File: config.mk
export PLATFORM = ihp-sg13g2
export DESIGN_NAME = gray_counter_gen
export DESIGN_NICKNAME = d
export VERILOG_FILES = /design/src/rtl/gray_counter_gen.sv
export SDC_FILE = /design/constraint.sdc
export NUM_CORES = 1
export LEC_CHECK = 0
export BUFFER_PORTS_ARGS = -buffer_cell sg13g2_buf_2
export CAP_MARGIN = 20
export CORE_ASPECT_RATIO = 1.1
export CORE_MARGIN = 25
export CORE_UTILIZATION = 60
export DETAILED_ROUTE_END_ITERATION = 7
export PLACE_DENSITY_LB_ADDON = 0.08
export RECOVER_POWER = 100
export SKIP_LAST_GASP = 1
export SLEW_MARGIN = 5
export SYNTH_ARGS = -nofsm -noshare
export SYNTH_HDL_FRONTEND = slang
export SYNTH_SLANG_ARGS = --single-unit
export TNS_END_PERCENT = 20
File: constraint.sdc
create_clock -name clk -period 1.7 [get_ports clk]
set_clock_uncertainty 0.15 [all_clocks]
set_input_delay 0.255 -clock clk [delete_from_list [all_inputs] [get_ports clk]]
set_output_delay 0.255 -clock clk [all_outputs]
set_load 0.1 [all_outputs]
File: src/rtl/gray_counter_gen.sv
// Prescaled up/down Gray counter with wrap/saturate, clear, terminal-count pulse and binary shadow.
// Latency: step lands on gray_code/bin_code/tick/tc at the same edge; no backpressure (free-running).
// Optional load port set (load_valid/load_gray) is built only when GRAY_CNT_LOAD_EN is defined.
module gray_counter_gen #(
    parameter int WIDTH        = 4,
    parameter int PRESCALE_DIV = 100_000_000,
    parameter bit SATURATE     = 1'b0
) (
    input  logic             clk,
    input  logic             rst_n,
    input  logic             en,
    input  logic             up_down,
    input  logic             clear,
`ifdef GRAY_CNT_LOAD_EN
    input  logic             load_valid,
    input  logic [WIDTH-1:0] load_gray,
`endif
    output logic [WIDTH-1:0] gray_code,
    output logic [WIDTH-1:0] bin_code,
    output logic             tick,
    output logic             tc
);

    localparam int               PS_W     = ($clog2(PRESCALE_DIV) > 1) ? $clog2(PRESCALE_DIV) : 1;
    localparam logic [PS_W-1:0]  PS_LAST  = PS_W'(PRESCALE_DIV - 1);
    localparam logic [WIDTH-1:0] ALL_ONES = {WIDTH{1'b1}};

    logic [PS_W-1:0]  ps_cnt;
    logic             step_due;
    logic             at_limit;
    logic [WIDTH-1:0] bin_step;
    logic [WIDTH-1:0] bin_next;
    logic             tc_next;

    assign step_due = en && (ps_cnt == PS_LAST);

    always_comb begin
        at_limit = up_down ? (bin_code == ALL_ONES) : (bin_code == '0);
        bin_step = up_down ? bin_code + WIDTH'(1) : bin_code - WIDTH'(1);
        bin_next = bin_step;
        tc_next  = at_limit;
        if (SATURATE) begin
            // Pulse only when arriving at the limit; holding there is silent.
            bin_next = at_limit ? bin_code : bin_step;
            tc_next  = !at_limit && (up_down ? (bin_step == ALL_ONES) : (bin_step == '0));
        end
    end

`ifdef GRAY_CNT_LOAD_EN
    logic [WIDTH-1:0] load_bin;

    // Bit i of the binary value is the XOR of all Gray bits from the MSB down to i.
    always_comb begin
        load_bin = '0;
        for (int i = 0; i < WIDTH; i++) begin
            load_bin[i] = ^(load_gray >> i);
        end
    end
`endif

    always_ff @(posedge clk or negedge rst_n) begin
        if (!rst_n) begin
            ps_cnt    <= '0;
            bin_code  <= '0;
            gray_code <= '0;
            tick      <= 1'b0;
            tc        <= 1'b0;
        end else if (clear) begin
            ps_cnt    <= '0;
            bin_code  <= '0;
            gray_code <= '0;
            tick      <= 1'b0;
            tc        <= 1'b0;
`ifdef GRAY_CNT_LOAD_EN
        end else if (load_valid) begin
            ps_cnt    <= '0;
            bin_code  <= load_bin;
            gray_code <= load_gray;
            tick      <= 1'b0;
            tc        <= 1'b0;
`endif
        end else begin
            tick <= step_due;
            tc   <= step_due && tc_next;
            if (en) begin
                ps_cnt <= (ps_cnt == PS_LAST) ? '0 : ps_cnt + PS_W'(1);
            end
            if (step_due) begin
                bin_code  <= bin_next;
                gray_code <= bin_next ^ (bin_next >> 1);
            end
        end
    end

endmodule
# Yosys cells after proc, flatten, opt, wreduce, memory -nomap -nowiden

Index checks and enable logic that the tools add are counted.

Muxes and demuxes: 11
Reduce and logical (&&, ||, !) cells: 5
Bitwise logic cells: 1
$add $sub $neg: 3
Equality and inequality tests: 2

Operator list:

| operator              | number |
|---|---|
| $mux 27               | 3 |
| $add 27x1->27 const B | 1 |
| $eq 27x27->1 const B  | 1 |
| $mux 4                | 5 |
| $add 4x1->4 const B   | 1 |
| $eq 4x4->1 const B    | 1 |
| $logic_not 4->1       | 1 |
| $reduce_bool 2->1     | 2 |
| $sub 4x1->4 const B   | 1 |
| $xor 4x3->4           | 1 |
| $mux 1                | 3 |
| $logic_and 1x1->1     | 2 |

Register bits: 37
Output and inout port bits: 10
Logic and storage cells: 27

# Logic depth before layout (Yosys ltp)

Gate-level depths: netlist of run 1.

Depth in word-level cells: 5
Gate-level depth with buffers: 7
Gate-level depth less buffers: 5

# Worst setup path after synthesis of run 1

No wires, ideal clock.

Path type: register -> register
From: register ps_cnt[2]
To: register gray_code[3]
Stages on the path, launching flop included: 7
Data arrival time: 1.198 ns
Library setup time: 0.122 ns
Data required time: 1.428 ns
Path slack: 0.230 ns
Period minus slack after synthesis: 1.470 ns
Cell sequence: dfrbpq_1 nand4_1 nor4_1 nand4_1 buf_4 a21oi_1 mux2_1

Cells in the longest elaborated chain, start to end: 3

Ends and longest elaborated chain:

| item                        | RTL line | text |
|---|---|---|
| from (decl)                 | 28       | `logic [PS_W-1:0] ps_cnt;` |
| from (signal assigned)      | 86       | `ps_cnt <= (ps_cnt == PS_LAST) ? '0 : ps_cnt + PS_W'(1);` |
| $eq 27x27->1                | 35       | `assign step_due = en && (ps_cnt == PS_LAST);` |
| $logic_and 1x1->1           | 35       |  |
| $reduce_bool 2->1 (no line) | -        |  |
| to (signal assigned)        | 90       | `gray_code <= bin_next ^ (bin_next >> 1);` |
| to (decl)                   | 18       | `output logic [WIDTH-1:0] gray_code,` |

No other way between the ends.
A chain may end at the register's enable or synchronous reset.

# Final worst setup path of run 1

From: register ps_cnt[20]
To: register gray_code[0]

Same word-level chain as after synthesis.

==> summary.md, run 1 <==
| Metric | Value |
|---|---|
| Via count | 1748 |
| WP data required | 1.64 ns |
| Yosys top cell area share | 0.480 |
| VDD IR max | about 3800 uV |
| Critical path arrival | ~1.5 ns |
| Sink Count | 36 |
| Max Slew Vio Count | 0 |
| Pleak | 0.127 uW |
| Max Fclk | 643 MHz |
| WL Metal4 | 228 um |
| Setup WS post-layout | 0.145 ns |
| CTS H-tree lvls | 3 |
| DP Worst Slack | approximately 0.10 ns |
| Cts hold-fix bufs | 0 |
| Max-Cap Viols | 0 |
| Synth Register Bits | 36 |
| Via count of the first global-routing pass | about 1700 |
| Layout Nets | 274 |
| Worst min path class | in2reg |
| Mapped Nets | roughly 230 |
| Critical path fanouts, max | 8 |
| Slew headroom | 0.827 |
| Top cells by area, synth | dfrbpq_1 48%, nand4_1 6.2%, nor2_1 6.1% |
| Unrepaired setup endpoints after global routing | yes |
| Share of cells above drive strength 1 | 0.0664 |
| First-pass GRT wire length | 10500 um |
| Status | complete, no violations |
| Filler cells | 307 |
| Main flop type after synthesis | dfrbpq_1 |
| Io pins | 15 |
| GRT overflow | 0 |
| Die X-Extent | 125 um |
| RePlAce Congestion | 0.468 |
| Worst Setup End Kind | flip-flop |
| Fin util | 0.688 |
| Clk slew on worst S/H paths | ~0.04 ns |
| Global Route Usage Sum | 0.0558 |
| Max Root-Sink Buffers | 2 |
| Routed Metal2 length | 3590 um |
| Post-Syn Area per Cell | 16.0 um^2 |
| Row Count | 21 |
| Dominant cell type by area after synthesis | dfrbpq_1 |
| Synth cell types | 27 |
| Final hold vios | 0 |
| DR pass1 iterations | 4 |
| Tapcell Cnt | 0 |
| Pwr dens | 398 mW/mm^2 |
| # DRC | 0 |
| FF-to-FF setup slack | 0.14 ns |
| Die Footprint | 0.0164 mm^2 |
| Via density | between 6 and 7 |
| Die height | 132 um |
| Final Setup Violations | 0 |
| Worst slew pin tran | 0.433 ns |
| Port Buffers | 14 |
| Remaining antenna violation count | 0 |
| Pins over their fanout limit | 0 |
| Diodes inserted | 0 |
| Clock Root Buffer | buf_4 |
| Critical path launch point type | flip-flop |
| Type of the worst setup path | reg2reg |
| Antenna violations before repair | 0 |
| Syn-to-layout area delta | 10.0% |
| Tmin final | 1.56 ns |
| Initial drt markers | 106 |
| Initial Util | 0.626 |
| DP HPWL | 4750 um |
| Cell count after synthesis | between 200 and 250 |
| WL per Instance | around 24 um |
| Sequential share of the synthesized area | 0.480 |
| Final wirelength | 6400 um |
| CTS tree | done |
| Core Area | 0.00587 mm^2 |
| Cts bufs inserted | 9 |
| Mapped Area | 0.00367 mm^2 |
| Final cycle utilization of the critical path | 0.915 |
| Metal3 WL | 2580 um |
| Synth warnings | 1 |
| Largest net degree at the start of global routing | 9 |
| Clock Latency Late Sink | 0.22 ns |
[synth_stat cells, types with 2 or more instances]
cell type   n
mux2_1      3
or3_1       2
nand4_1    21
nor3_1      7
and4_1      4
and2_1      5
inv_1       9
buf_1      10
nand2_1    14
or4_1       2
nand2b_1    5
or2_1       3
nand3_1    16
nor2b_1     5
xor2_1     13
a21oi_1    14
a22oi_1     3
buf_4       3
dfrbpq_1   36
nor2_1     31
nor4_1      5
o21ai_1     4
xnor2_1    10
[kinds of logic (layout without fill, tap and decap cells)]
logic type	after synthesis	after routing	synth area share
compound gates	22	22	0.0568
xor+xnor	23	23	0.0910
buf+inv	22	64	0.0450
flops	36	36	0.480
mux	3	3	0.0148
simple gates	123	123	0.312
[cells in the final DEF (no fill, tap or decap), types with 7 or more instances in the layout]
master	n
nor3_1	7
buf_4	10
nand4_1	21
inv_1	13
nor2_1	31
nand3_1	16
buf_1	36
xor2_1	13
a21oi_1	14
dfrbpq_1	36
xnor2_1	10
nand2_1	14
[sequential cells by signal, indices dropped and copies added, names as in the netlist]
register,cells
gray_code,4
bin_code,3
tick,1
ps_cnt,27
tc,1
[worst paths after layout]
kind                         startpoint            to  cells after the start
setup / recovery             ps_cnt[20]  gray_code[0]                      8
hold / removal                    clear    ps_cnt[19]                      2
setup reg to reg             ps_cnt[20]  gray_code[0]                      8
hold reg to reg            gray_code[1]  gray_code[1]                      2
max in group asynchronous         rst_n    ps_cnt[20]                      2
min in group asynchronous         rst_n    ps_cnt[22]                      1
[area by class of cell]
cell class | instances | area [um^2] | share of cell area
clock buffer | 9 | 131 | 0.0323
clock inverter | 4 | 21.8 | 0.00539
inverter | 9 | 49.0 | 0.0121
sequential | 36 | 1760 | 0.437
multi-input combinational | 171 | 1750 | 0.434
timing repair buffer | 42 | 321 | 0.0795
[per-layer routing]
metal,track usage,share of wire,up-vias
Metal2,0.147,0.56,782
Metal4,0.000561,0.036,0
Metal5,0,0,-
Metal3,0.0832,0.40,52
Metal1,-,-,914
[where the power goes]
group / switching, uW / internal, uW
sequential: 7.44 / 1160
combinational: 39.9 / 18.0
clock: 186 / 201
[worst max-delay path: stages, from the launching register on]
cell      delay (ns)
dfrbpq_1        0.22
nand4_1         0.12
buf_2           0.11
nor4_2          0.17
nand4_1         0.17
buf_1           0.18
buf_1           0.13
nand2b_1        0.09
a21oi_1         0.08
[metrics by stage]
stage          power, uW  area, um^2  TNS (ns)  hold slack, ns  cells
6_report            1610        4040         0          0.0690    271
3_5_place_dp        1230        3850         0           0.144    253
2_1_floorplan       1210        3670         0           0.151    229
5_1_grt             1660        4040  -0.00900          0.0571    271
3_3_place_gp        1230        3850         0           0.133    253
4_1_cts             1620        4000         0          0.0578    266
[repair_timing]
item                                    in CTS  in global routing
setup buffers                                0                  5
endpoints found under the hold margin        0                  0
gates resized for setup                      0                  1
endpoints found under the setup margin       0                  7
No activity file was read; power rests on OpenSTA's default activity.
==> run 2: changes to the inputs <==
--- a/config.mk
+++ b/config.mk
@@ -9,7 +9,7 @@
 export CAP_MARGIN = 20
 export CORE_ASPECT_RATIO = 1.1
 export CORE_MARGIN = 25
-export CORE_UTILIZATION = 60
+export CORE_UTILIZATION = 45
 export DETAILED_ROUTE_END_ITERATION = 7
 export PLACE_DENSITY_LB_ADDON = 0.08
 export RECOVER_POWER = 100
==> run 2 against run 1 <==
  * Sequential share of layout area up 0.34 points
  * Die area up 20%
  * Cell count down 1.1%
  * Count of clock-buffer cells in the layout unchanged
  * Sequential power about the same
  * Total power up 0.69%
  * Critical path depth down 1
  * Design area down 0.76%
  * First-iteration DRC count up 6.6%
  * Sequential cell count unchanged
  * Clock power up 3%
==> summary.md, run 2 (same netlist as run 1, synthesis figures left out) <==
| Metric | Value |
|---|---|
| Status | complete, no violations |
| Sink Count | 36 |
| Cts bufs inserted | 9 |
| Clock Latency Late Sink | 0.23 ns |
| # DRC | 0 |
| Row Count | 24 |
| Max reg flops | 27 |
| Via count of the first global-routing pass | 1695 |
| Syn-to-layout area delta | 9.19% |
| Die Footprint | between 0.015 and 0.02 mm^2 |
| Port Buffers | 14 |
| Unrepaired setup endpoints after global routing | yes |
| CTS tree | done |
| Core Area | 0.00775 mm^2 |
| DP HPWL | 4750 um |
| Post-CTS setup buffers | 0 |
| Critical path arrival | 1.54 ns |
| # resized after CTS | 0 |
| Commonest non-fill, non-tap cell in the layout | dfrbpq_1 |
| GRT overflow | 0 |
| Tmin final | 1.59 ns |
| WL Metal4 | 165 um |
| RePlAce Congestion | 0.478 |
| Most flop-heavy register | ps_cnt |
| Critical path fanouts, max | 7 |
| Max Root-Sink Buffers | 2 |
| Setup_tns | 0 ns |
| Via count | 1738 |
| Pins over their fanout limit | 0 |
| Clock Root Buffer | buf_4 |
| Final hold vios | 0 |
| Diodes inserted | 0 |
| Slowest-stage cell, CP | dfrbpq_1 |
| First-pass GRT wire length | 10300 um |
| Layout Nets | 271 |
| Initial Util | 0.474 |
| WL per Instance | 23.6 um |
| Max-Cap Viols | 0 |
| Most frequent cells in the layout | 36 x dfrbpq_1, 35 x buf_1, 31 x nor2_1 |
| Type of the worst setup path | reg2reg |
| Pleak | about 0.24 uW |
| Top flop regs | ps_cnt: 27 flops, gray_code: 4 flops, bin_code: 3 flops |
| Die X-Extent | between 100 and 150 um |
| Tapcell Cnt | 0 |
| Final Setup Violations | 0 |
| Max Slew Vio Count | 0 |
| Largest net degree at the start of global routing | 9 |
| Die height | 145 um |
| Cts hold-fix bufs | 0 |
| Routed Metal2 length | ~3500 um |
| Delay-heaviest family, CP | simple AND/OR/NAND/NOR gates |
| Worst path cell trace | nand4_1, nor4_1, nand4_1, buf_2, buf_1, nand2b_1, a21oi_1 |
| Critical path launch point type | flip-flop |
| Max Fclk | 627 MHz |
| WP data required | 1.65 ns |
| Worst Path Buf+Inv | 2 |
| Share of cells above drive strength 1 | 0.0560 |
| DR pass1 iterations | 4 |
| Crit-path max cell delay | 0.24 ns |
| VDD IR max | 2350 uV |
| Metal3 WL | roughly 2700 um |
| Final cycle utilization of the critical path | 0.938 |
| Remaining antenna violation count | 0 |
| CP most frequent cell | nand4_1 |
| CTS H-tree lvls | 3 |
| Worst Setup End Kind | flip-flop |
| Initial drt markers | 113 |
| Final wirelength | 6310 um |
| Via density | 6.49 |
| Worst slew pin tran | ~0.43 ns |
| Clk slew on worst S/H paths | 0.04 ns |
| Worst min path class | in2reg |
| Global Route Usage Sum | 0.0461 |
| Io pins | 15 |
| Antenna violations before repair | 0 |
| Pwr dens | 404 mW/mm^2 |
| Hold WS | 0.135 ns |
| Slew headroom | 0.829 |
-- run 2: final cells by class --
class | instances | area [um^2]
clock buffer | 9 | 131
clock inverter | 4 | 21.8
fill | 472 | 3740
inverter | 9 | 49.0
multi-input combinational | 171 | 1740
sequential | 36 | 1760
timing repair buffer | 39 | 301
-- run 2: power by group --
group | total (uW) | switching, uW | internal, uW
logic | 56.1 | 38.6 | 17.5
registers | 1160 | 7.40 | 1160
clock network | 400 | 199 | 201
total | 1620 | 245 | 1370
-- run 2: per-layer routing --
layer / up-vias / share of wire / GRT usage
Metal5: - / 0 / 0
Metal4: 0 / 0.026 / 0.000452
Metal3: 35 / 0.42 / 0.0681
Metal2: 796 / 0.55 / 0.121
Metal1: 907 / - / -
-- run 2: worst paths after layout --
path                            slack [ns]      endpoint    startpoint  cells after the start
max in group asynchronous             0.74    ps_cnt[10]         rst_n                      3
worst min-delay path                  0.14    ps_cnt[16]            en                      3
min in group asynchronous             0.25   bin_code[0]         rst_n                      1
worst min register to register        0.15  gray_code[2]  gray_code[2]                      2
worst max-delay path                  0.11  gray_code[1]    ps_cnt[21]                      7
worst max register to register        0.11  gray_code[1]    ps_cnt[21]                      7
-- run 2: worst min-delay path: cells and delay by family --
kind	cells	cell delay [ns]
simple gates	1	0.04
buf+inv	1	0.10
compound gates	1	0.09
-- run 2: through the flow --
stage / cells / worst slack, ns / utilization / cell area, um^2 / power [uW]
global placement: 252 / 0.143 / 0.496 / 3840 / 1230
finish: 268 / 0.106 / 0.517 / 4010 / 1620
floorplan: 229 / 0.230 / - / 3670 / 1210
global route: 268 / -0.0169 / 0.517 / 4010 / 1680
CTS: 265 / 0.0906 / 0.515 / 4000 / 1630
detailed placement: 252 / 0.103 / 0.496 / 3840 / 1230
==> run 3: changes to the inputs <==
--- a/config.mk
+++ b/config.mk
@@ -10,8 +10,9 @@
 export CORE_ASPECT_RATIO = 1.1
 export CORE_MARGIN = 25
 export CORE_UTILIZATION = 45
+export CTS_CLUSTER_SIZE = 4
 export DETAILED_ROUTE_END_ITERATION = 7
-export PLACE_DENSITY_LB_ADDON = 0.08
+export PLACE_DENSITY = 0.63
 export RECOVER_POWER = 100
 export SKIP_LAST_GASP = 1
 export SLEW_MARGIN = 5
==> run 3 against run 2 <==
  * Wire length down 1.9%
  * Critical path type unchanged
  * Total power up 0.11%
  * Hold slack lost 0.052 ns
  * Count of clock-buffer cells in the layout unchanged
==> summary.md, run 3 (same netlist as run 1, synthesis figures left out) <==
| Metric | Value |
|---|---|
| Critical path fanouts, max | 8 |
| WP data required | 1.64 ns |
| Via density | 6.17 |
| DP HPWL | ~4700 um |
| Worst Setup End Kind | flip-flop |
| Sink Count | 36 |
| Final cycle utilization of the critical path | 0.940 |
| RePlAce Congestion | between 0.4 and 0.5 |
| Max reg flops | 27 |
| Die X-Extent | 136 um |
| Worst Hold End | ps_cnt[14] |
| Most frequent cells in the layout | 36 x dfrbpq_1, 34 x buf_1, 31 x nor2_1 |
| Setup WS post-layout | 0.102 ns |
| Row Count | 24 |
| Syn-to-layout area delta | 9.39% |
| Filler cells | 456 |
| Footprint of the multi-input gates | 0.00175 mm^2 |
| Global Route Usage Sum | 0.0466 |
| FF+latch area | roughly 0.0018 mm^2 |
| Clock Root Buffer | buf_4 |
| Top flop regs | ps_cnt: 27 flops, gray_code: 4 flops, bin_code: 3 flops |
| GRT overflow | 0 |
| CTS H-tree lvls | 3 |
| Antenna violations before repair | 0 |
| Critical path launch point type | flip-flop |
| Most flop-heavy register | ps_cnt |
| Via count | 1653 |
| Via count of the first global-routing pass | 1754 |
| Unrepaired setup endpoints after global routing | yes |
| Tmin final | 1.60 ns |
| Worst min path class | in2reg |
| Max Slew Vio Count | 0 |
| Share of cells above drive strength 1 | 0.0634 |
| Remaining antenna violation count | 0 |
| Final hold vios | 0 |
| Max-Cap Viols | 0 |
| RR Startpoint | ps_cnt[1] |
| VDD IR max | between 3000 and 4000 uV |
| Max Fclk | 626 MHz |
| Worst Hold Path Cells | 2 |
| Final Setup Violations | 0 |
| Pwr dens | 404 mW/mm^2 |
| Diodes inserted | 0 |
| Initial Util | 0.474 |
| FF-to-FF path depth | 8 |
| Initial drt markers | 172 |
| Die Footprint | 0.0197 mm^2 |
| Reg2reg end | ps_cnt[20] |
| DP Worst Slack | 0.131 ns |
| Worst Hold Launch | clear |
| Type of the worst setup path | reg2reg |
| Placed cell count | 253 |
| # DRC | 0 |
| Max Root-Sink Buffers | 2 |
| Post-route design area | roughly 0.004 mm^2 |
| CTS tree | done |
| Layout Nets | 271 |
| Clock Latency Late Sink | 0.22 ns |
| Pins over their fanout limit | 0 |
| Cts bufs inserted | 9 |
| Final wirelength | 6200 um |
| Slew headroom | 0.830 |
| Commonest non-fill, non-tap cell in the layout | dfrbpq_1 |
| Tot Pwr | 1620 uW |
| Status | complete, no violations |
| Port Buffers | 14 |
| Dpl cell area | 0.00386 mm^2 |
| First-pass GRT wire length | roughly 11000 um |
| Die height | 145 um |
| Worst slew pin tran | 0.427 ns |
| WL per Instance | 23.1 um |
| Tapcell Cnt | 0 |
| Largest net degree at the start of global routing | 9 |
| Critical path arrival | 1.54 ns |
| Clk slew on worst S/H paths | 0.04 ns |
| FF-to-FF setup slack | 0.10 ns |
| DR pass1 iterations | 4 |
| Non-filler cells, final | roughly 270 |
| Core Area | 0.00775 mm^2 |
| Io pins | 15 |
| Pleak | 0.247 uW |
[run 3: cell types whose count changed in the layout (fill, tap and decap cells not counted)]
cell    previous run  this run
nor4_2             1         2
buf_2              2         4
buf_4             11        10
buf_1             35        34
nor4_1             5         4
[run 3: worst max path at each step]
stage / startpoint / endpoint / cells past startpoint
2_1_floorplan: ps_cnt[2] / gray_code[3] / 6
3_3_place_gp: ps_cnt[1] / ps_cnt[21] / 6
3_5_place_dp: ps_cnt[1] / gray_code[0] / 7
4_1_cts: ps_cnt[2] / gray_code[1] / 7
5_1_grt: ps_cnt[1] / ps_cnt[20] / 8
6_report: ps_cnt[1] / ps_cnt[20] / 8
[run 3: per-stage QoR]
stage | utilization | hold WS [ns] | setup TNS, ns
after global routing | 0.518 | 0.0638 | -0.0340
after global placement | 0.498 | 0.141 | 0
after detailed placement | 0.498 | 0.142 | 0
after CTS | 0.517 | 0.0721 | 0
final | 0.518 | 0.0834 | 0
after floorplan | - | 0.151 | 0
[run 3: final cells by class]
class | count | share of cell area
repair buffers | 39 | 0.0741
clock buffers | 9 | 0.0325
flip-flops and latches | 36 | 0.439
clock inverters | 4 | 0.00542
multi-input cells | 171 | 0.437
inverters | 9 | 0.0122
[run 3: report_power, final]
part / internal, uW / switching [uW] / total (uW)
registers: 1160 / 7.53 / 1160
logic: 18.4 / 38.9 / 57.3
clock network: 201 / 200 / 401
[run 3: per-layer routing]
layer	track usage	up-vias	wire [um]
Metal5	0	-	0
Metal4	0	0	68
Metal3	0.0713	14	2670
Metal2	0.120	735	3460
Metal1	-	904	-
[run 3: timing repair]
action                                  4_1_cts  5_1_grt
endpoints found under the setup margin        0        9
hold buffers                                  0        0
gates resized for setup                       0        2
setup buffers                                 0        2
[run 3: critical path, stage by stage (launching register included)]
cell and delay, ns:
dfrbpq_1 0.24, nand4_1 0.20, buf_1 0.12, nor4_2 0.14, buf_1 0.19, buf_1 0.11, and2_1 0.10, nand3_1 0.09
a22oi_1 0.12
